**src/rtl/pixmem_arbiter.sv**
```systemverilog
// Single-port sprite RAM arbiter: display reads always win, then the clear engine, then edits.
// Edit toggles are read-modify-write; edit_ack is held off until the requester drops edit_req.
module pixmem_arbiter #(
  parameter int                 DATA_W    = 1,
  parameter logic [DATA_W-1:0]  CLEAR_VAL = '0
) (
  input  logic              vgaclk,
  input  logic              reset,
  input  logic              disp_req,
  input  logic [7:0]        disp_addr,
  output logic              disp_valid,
  output logic [DATA_W-1:0] disp_data,
  input  logic              edit_req,
  input  logic              edit_toggle,
  input  logic [7:0]        edit_addr,
  input  logic [DATA_W-1:0] edit_wdata,
  output logic              edit_ack,
  input  logic              clear_start,
  output logic              clear_busy,
  output logic              clear_done,
  output logic [7:0]        mem_addr,
  output logic              mem_we,
  output logic [DATA_W-1:0] mem_wdata,
  input  logic [DATA_W-1:0] mem_rdata
);

  typedef enum logic [2:0] {
    S_IDLE, S_CLEAR, S_TOG_CAP, S_TOG_WR, S_ACK_HOLD
  } state_t;

  state_t            state_q, state_d;
  logic [7:0]        cnt_q, cnt_d;
  logic [DATA_W-1:0] tog_q, tog_d;
  logic              disp_valid_q;
  logic              edit_ack_q, edit_ack_d;
  logic              clear_busy_q;
  logic              clear_done_q, clear_done_d;

  always_ff @(posedge vgaclk) begin
    if (reset) begin
      state_q      <= S_IDLE;
      cnt_q        <= '0;
      tog_q        <= '0;
      disp_valid_q <= 1'b0;
      edit_ack_q   <= 1'b0;
      clear_busy_q <= 1'b0;
      clear_done_q <= 1'b0;
    end else begin
      state_q      <= state_d;
      cnt_q        <= cnt_d;
      tog_q        <= tog_d;
      disp_valid_q <= disp_req;
      edit_ack_q   <= edit_ack_d;
      clear_busy_q <= (state_d == S_CLEAR);
      clear_done_q <= clear_done_d;
    end
  end

  always_comb begin
    state_d      = state_q;
    cnt_d        = cnt_q;
    tog_d        = tog_q;
    edit_ack_d   = 1'b0;
    clear_done_d = 1'b0;
    case (state_q)
      S_IDLE: begin
        if (clear_start) begin
          state_d = S_CLEAR;
          cnt_d   = '0;
        end else if (edit_req && !disp_req) begin
          if (edit_toggle) begin
            state_d = S_TOG_CAP;
          end else begin
            state_d    = S_ACK_HOLD;
            edit_ack_d = 1'b1;
          end
        end
      end
      S_CLEAR: begin
        if (!disp_req) begin
          cnt_d = cnt_q + 8'd1;
          if (cnt_q == 8'hFF) begin
            state_d      = S_IDLE;
            clear_done_d = 1'b1;
          end
        end
      end
      // mem_rdata here belongs to the edit read issued from IDLE.
      S_TOG_CAP: begin
        tog_d   = mem_rdata;
        state_d = S_TOG_WR;
      end
      S_TOG_WR: begin
        if (!disp_req) begin
          state_d    = S_ACK_HOLD;
          edit_ack_d = 1'b1;
        end
      end
      S_ACK_HOLD: begin
        if (!edit_req) state_d = S_IDLE;
      end
      default: state_d = S_IDLE;
    endcase
  end

  always_comb begin
    mem_addr  = '0;
    mem_we    = 1'b0;
    mem_wdata = '0;
    if (disp_req) begin
      mem_addr = disp_addr;
    end else begin
      case (state_q)
        S_IDLE: begin
          if (!clear_start && edit_req) begin
            mem_addr  = edit_addr;
            mem_we    = !edit_toggle;
            mem_wdata = edit_wdata;
          end
        end
        S_CLEAR: begin
          mem_addr  = cnt_q;
          mem_we    = 1'b1;
          mem_wdata = CLEAR_VAL;
        end
        S_TOG_WR: begin
          mem_addr  = edit_addr;
          mem_we    = 1'b1;
          mem_wdata = ~tog_q;
        end
        default: ;
      endcase
    end
  end

  // The RAM output register acts as the display data register.
  assign disp_valid = disp_valid_q;
  assign disp_data  = disp_valid_q ? mem_rdata : '0;
  assign edit_ack   = edit_ack_q;
  assign clear_busy = clear_busy_q;
  assign clear_done = clear_done_q;

endmodule

```
**config.mk**
```make
export PLATFORM = asap7
export DESIGN_NAME = pixmem_arbiter
export DESIGN_NICKNAME = d
export VERILOG_FILES = /design/src/rtl/pixmem_arbiter.sv
export SDC_FILE = /design/constraint.sdc
export NUM_CORES = 1
export LEC_CHECK = 0
export BUFFER_PORTS_ARGS = -buffer_cell BUFx3_ASAP7_75t_R
export CAP_MARGIN = 20
export CORE_ASPECT_RATIO = 0.8
export CORE_MARGIN = 1
export CORE_UTILIZATION = 35
export CORNER = WC
export DETAILED_ROUTE_END_ITERATION = 8
export PLACE_DENSITY = 0.59
export SLEW_MARGIN = 40
export SYNTH_ARGS = -nofsm -noshare
export SYNTH_HDL_FRONTEND = slang
export SYNTH_SLANG_ARGS = --single-unit
```
**constraint.sdc**
```tcl
# times in ps, capacitances in fF
create_clock -name vgaclk -period 990 [get_ports vgaclk]
set_clock_uncertainty 20 [all_clocks]
set_input_delay 0 -clock vgaclk [delete_from_list [all_inputs] [get_ports vgaclk]]
set_output_delay 0 -clock vgaclk [all_outputs]
set_load 0.5 [all_outputs]
```
==> results of run 1 <==
worst min-delay path by stage:
stage          slack (ps)         end  cells past startpoint
2_1_floorplan         -25  state_q[1]                      1
3_3_place_gp           10  state_q[1]                      2
3_5_place_dp           11  state_q[1]                      2
4_1_cts                 5    edit_ack                      5
5_1_grt                 6  clear_done                      5
6_report                5  clear_done                      5
kinds of logic (layout without fill, tap and decap cells):
logic type             Yosys count  in the layout  synth area share [%]
AO/OA/AOI/OAI                   33             33                 26.60
XOR/XNOR                         2              2                 2.167
buffers and inverters           27             73                 10.54
flip-flops                      16             16                 31.53
AND/OR/NAND/NOR                 46             46                 29.16
power groups by stage:
stage          Combinational, mW  Clock [mW]  Sequential (mW)
6_report                 0.00902     0.00878           0.0163
5_1_grt                  0.00948     0.00926           0.0163
4_1_cts                  0.00902     0.00882           0.0163
3_5_place_dp             0.00833           0           0.0169
3_3_place_gp             0.00832           0           0.0169
2_1_floorplan            0.00566           0           0.0164
cells in the mapped netlist:
library cell | number | share of area (%)
AO22x1 | 4 | 3.5
AND3x2 | 1 | 0.69
DFFHQNx1 | 16 | 32
AOI211x1 | 1 | 1.2
OR5x1 | 3 | 2.4
NOR2x1 | 9 | 5.3
AND3x1 | 9 | 5.3
AO222x2 | 1 | 1.2
AND2x2 | 7 | 4.1
NAND2x1 | 3 | 1.8
AO221x1 | 4 | 3.9
OR3x1 | 5 | 3.0
OA21x2 | 4 | 2.8
OR4x1 | 3 | 2.1
BUFx2 | 8 | 3.9
NOR3x1 | 1 | 1.1
OA211x2 | 5 | 3.9
AO32x1 | 1 | 0.79
BUFx6f | 1 | 0.99
AND5x1 | 1 | 0.79
BUFx3 | 1 | 0.59
OAI21x1 | 6 | 4.7
OA33x2 | 1 | 0.99
AND4x1 | 3 | 2.1
INVx1 | 17 | 5.0
AO21x1 | 6 | 3.5
OR2x2 | 1 | 0.59
XNOR2x2 | 2 | 2.2
worst min-delay path: stages:
cell and delay (ps):
BUFx2 19, BUFx2 23, BUFx3 24, BUFx2 33
NOR2x1 19
stage by stage:
stage	cell area, um2	worst slack, ps	power [mW]
global route	19.89	505.3	0.03508
detailed placement	18.53	585.4	0.02526
CTS	19.89	523.6	0.03412
floorplan	14.80	602.1	0.02208
global placement	18.53	592.4	0.02524
finish	19.89	523.1	0.03410
cell type report:
class / count / share of cell area, %
clock buffer: 4 / 1.686
sequential: 16 / 23.46
multi-input combinational: 81 / 43.11
inverter: 17 / 3.739
tap: 42 / 6.158
timing repair buffer: 52 / 21.85
routing by layer:
metal,vias up,share of wire (%),wire [um]
M1,535,-,-
M7,-,0,0
M6,0,0,0
M4,22,7.1,24
M3,94,42,143
M5,0,5.3,18
M2,676,45,150
registers in the layout (all words and copies together) (netlist names):
signal and flops:
cnt_q 8, state_q 3, clear_busy 1, clear_done 1, disp_valid 1, edit_ack 1, tog_q 1
what timing repair did:
item / 4_1_cts / 5_1_grt
hold buffers: 14 / 0
endpoints found under the hold margin: 13 / 0
setup buffers: 0 / 0
==> results.cfg, run 1 <==
[floorplan]
initial_core_util_pct = 36.07
pin_count = 39
die_area_um2 = 72.44
core.rowCount = 21
core_area_um2 = 41.03
chipWidth_um = 9.269
die_h_um = 7.815

[clocking]
post_cts_resized = 0
clockBufferDepth = 2
insertion_delay_ps = 66
tritoncts = built
cts_sinks = 16
clk_pin_slew_worst_paths_ps = 48
h-tree-depth = 1
cts_root_buf = BUFx2
numCtsBuffers = 3

[setup_path]
worst_path_max_delay_cell = DFFHQNx1
crit_path_start_kind = register
cp-end-kind = primary output
cp.arrival_ps = 447
r2r_start = cnt_q[1]
crit_family = flip-flops
path_depth = 5
startpoint = state_q[1]
cp_cell_sequence = INVx1, AND3x1, OA21x2, AO222x2, BUFx3
slowest_delay_ps = 148
crit_buf_inv = 2
reg2reg_depth = 4
worstPathRequired_ps = 970
crit_type = reg2out
cp_max_fo = 13
r2r-end = clear_done
reg2reg_slack_ps = 580
crit_end = mem_addr[0]

[place]
place_congestion = 0.4857
hpwl_um = 250.9
placed_cells_incl_taps = 194
port_buffers = 38

[power]
power.density_nw_per_um2 = 1714
internal-power_mw = 0.02458
seq_power_share_pct = 47.8
vdd_drop_max_v = 0.0004907
leakage_nw = 254.9
pwr-share-comb_pct = 26.5
switchingPower_mw = 0.009259
p_sw_share_pct = 27.16
clkPwrFrac_pct = 25.8

[final_layout]
final_common_cell = BUFx3
syn2layout_area_growth_pct = 34.38
final_core_util_pct = 48.47
final_cells = 212
multiInputGateArea_um2 = 8.573
layout.nets = 195
antenna_cells = 0
seqCellArea_um2 = 4.666
drive_above_1_share_pct = 45.88
layout_common_cells = BUFx3 (38), INVx1 (17), BUFx2 (17)
nFillCells = 246

[logic_synthesis]
syn_area_per_cell_um2 = 0.1193
synth-seq-area-share_pct = 31.53
synthesis.area_um2 = 14.80
ys_ff_latch = 16
yosysWarningCount = 1
syn_nets = 148
postSynthCellCount = 124
synth.distinct_cells = 28

[global_routing]
globalRoutem4Util_pct = 1.114
m2_usage_pct = 14.79
grt_usage_pct = 5.853
first_global_vias = 1264
grt.busiest_layer = M2
grt_pass1_wl_um = 548
grt_max_degree = 19
grt_overflow_total = 0
grtUsagem3_pct = 9.964

[detailed_routing]
drtIter0Drc = 59
num_vias = 1327
wl_um = 337
detail_route.vias_per_cell = 6.259
wire_per_inst_um = 1.590
drt-pass1-iter-count = 2
drtAntennaViolNets = 0
drc = 0

[sta]
fin_crit_sh_pct = 47.16
period_minus_slack_ps = 466.9
tns_ps = 0
rsz0062_at_grt = no
tightest_slew_ps = 153.4
relSlewSlack_pct = 52.06
fmax_ghz = 2.142
final-setup-viol-count = 0
slew_viol_final = 0
hold_slack_ps = 4.535
finalHoldViolCount = 0

[job]
drv_cap = 0

[hold_path]
worst_hold_startpoint = reset
hp-class = in2reg

[status]
status = completed
Note: power is estimated with default switching activity, not from simulation.
==> run 2, diff against run 1 <==
--- a/config.mk
+++ b/config.mk
@@ -12,7 +12,7 @@
 export CORE_UTILIZATION = 35
 export CORNER = WC
 export DETAILED_ROUTE_END_ITERATION = 8
-export PLACE_DENSITY = 0.59
+export PLACE_DENSITY = 0.61
 export SLEW_MARGIN = 40
 export SYNTH_ARGS = -nofsm -noshare
 export SYNTH_HDL_FRONTEND = slang
==> constraint.sdc (replaced) <==
# times in ps, capacitances in fF
create_clock -name vgaclk -period 410 [get_ports vgaclk]
set_clock_uncertainty 20 [all_clocks]
set_input_delay 0 -clock vgaclk [delete_from_list [all_inputs] [get_ports vgaclk]]
set_output_delay 0 -clock vgaclk [all_outputs]
set_load 0.5 [all_outputs]
==> results.cfg, run 2 (synthesized netlist as in run 1, its figures left out) <==
[status]
status = complete, but fails checks
violations = negative setup slack

[global_routing]
grt_usage_pct = 6.160
first_global_vias = 1279
grt_overflow_total = 0
grt_max_degree = 19
grt_pass1_wl_um = 566

[setup_path]
crit_type = reg2out
cp_cell_sequence = BUFx3, NAND2x1, OR4x1, OA21x2, NOR2x1, BUFx3
crit_buf_inv = 2
crit_top_cell = BUFx3
crit_path_start_kind = register
worstPathRequired_ps = 390
slowest_delay_ps = 120
cp.arrival_ps = 390
worst_path_max_delay_cell = DFFHQNx2
cp_max_fo = 7
crit_family = flip-flops
cp-end-kind = primary output

[sta]
final-setup-viol-count = 1
period_minus_slack_ps = 410.1
finalHoldViolCount = 0
fmax_ghz = 2.438
setup_ws_ps = -0.1239
relSlewSlack_pct = 63.67
slew_viol_final = 0
rsz0062_at_grt = yes
hold_slack_ps = 7.785
fin_crit_sh_pct = 100.0
tightest_slew_ps = 116.2

[final_layout]
nFillCells = 209
antenna_cells = 0
largest_reg_flops = 8
top_register = cnt_q
seqCellArea_um2 = 4.695
drive_above_1_share_pct = 52.46
reg.largest.list = cnt_q: 8 flops, state_q: 3 flops
layout.nets = 208
layout_common_cells = BUFx3 (42), BUFx2 (26), INVx1 (15)
syn2layout_area_growth_pct = 42.36
final_common_cell = BUFx3
fin_area_um2 = 21.07
final_core_util_pct = 51.35
multiInputGateArea_um2 = 8.690

[place]
hpwl_um = 254.3
place_congestion = 0.4802
port_buffers = 38
dpl_worst_slack_ps = 27.08
placedInstanceArea_um2 = 18.82

[floorplan]
die_area_um2 = 72.44
die_h_um = 7.815
chipWidth_um = 9.269
pin_count = 39
initial_core_util_pct = 36.07
core.rowCount = 21
core_area_um2 = 41.03

[clocking]
numCtsBuffers = 3
clockBufferDepth = 2
cts_sinks = 16
clk_pin_slew_worst_paths_ps = 42
tritoncts = built
h-tree-depth = 1
cts_root_buf = BUFx2
insertion_delay_ps = 65

[detailed_routing]
drtIter0Drc = 25
drt-pass1-iter-count = 4
drtAntennaViolNets = 0
num_vias = 1387
wire_per_inst_um = 1.551
detail_route.vias_per_cell = 6.164
drc = 0
wl_um = 349

[power]
vdd_drop_max_v = 0.001104
leakage_nw = 279.5
power.density_nw_per_um2 = 3966

[job]
drv_cap = 0

[hold_path]
hp-class = in2reg
## run 2: cell types whose count changed in the layout (fill, tap and decap cells not counted), sizes merged
cell  before  now
BUF       56   69
## run 2: layout make-up
| type | count | share of cell area [%] |
|---|---|---|
| Multi-Input combinational cell | 81 | 41.25 |
| Timing Repair Buffer | 65 | 25.40 |
| Sequential cell | 16 | 22.28 |
| Tap cell | 42 | 5.813 |
| Inverter | 17 | 3.668 |
| Clock buffer | 4 | 1.592 |
## run 2: where the power goes
part / total (mW) / switching [mW] / internal (mW)
combinational: 0.0242 / 0.0100 / 0.0140
clock: 0.0206 / 0.0113 / 0.00931
sequential: 0.0387 / 0.000968 / 0.0377
total: 0.0836 / 0.0223 / 0.0610
## run 2: path summary, 6_finish.rpt
kind | start | to | slack (ps) | cells after the start
worst min-delay path | reset | clear_done | 8 | 5
worst min register to register | tog_q | tog_q | 77 | 2
worst max register to register | state_q[1] | state_q[2] | 14 | 7
worst max-delay path | state_q[0] | mem_we | -0.1 | 6
## run 2: timing repair
action	CTS	global route
gates resized for setup	3	4
hold buffers	14	0
hold endpoints to repair	13	0
setup buffers	8	1
setup endpoints to repair	9	7
pin swaps	0	8
## run 2: worst reg2reg max path, stage by stage, from the launching register on
cell	delay [ps]
DFFHQNx2	118
BUFx3	45
BUFx2	36
OR3x1	48
AOI211x1	27
BUFx2	36
AO21x1	24
BUFx2	26
## run 2: per-layer routing
layer  vias up  track usage [%]  wire [um]
M1         561                -          -
M2         709            13.75        137
M3          95            11.28        151
M4          22            2.060         38
M5           0            3.268         22
M6           0                0          0
M7           -                0          0
## run 2: metrics by stage
step | power, mW | setup TNS (ps) | std cells
floorplan | 0.05306 | 0 | 124
global placement | 0.06075 | 0 | 198
detailed placement | 0.06092 | 0 | 198
CTS | 0.08364 | -0.8430 | 224
global route | 0.08647 | -23.32 | 225
finish | 0.08356 | -0.1239 | 225
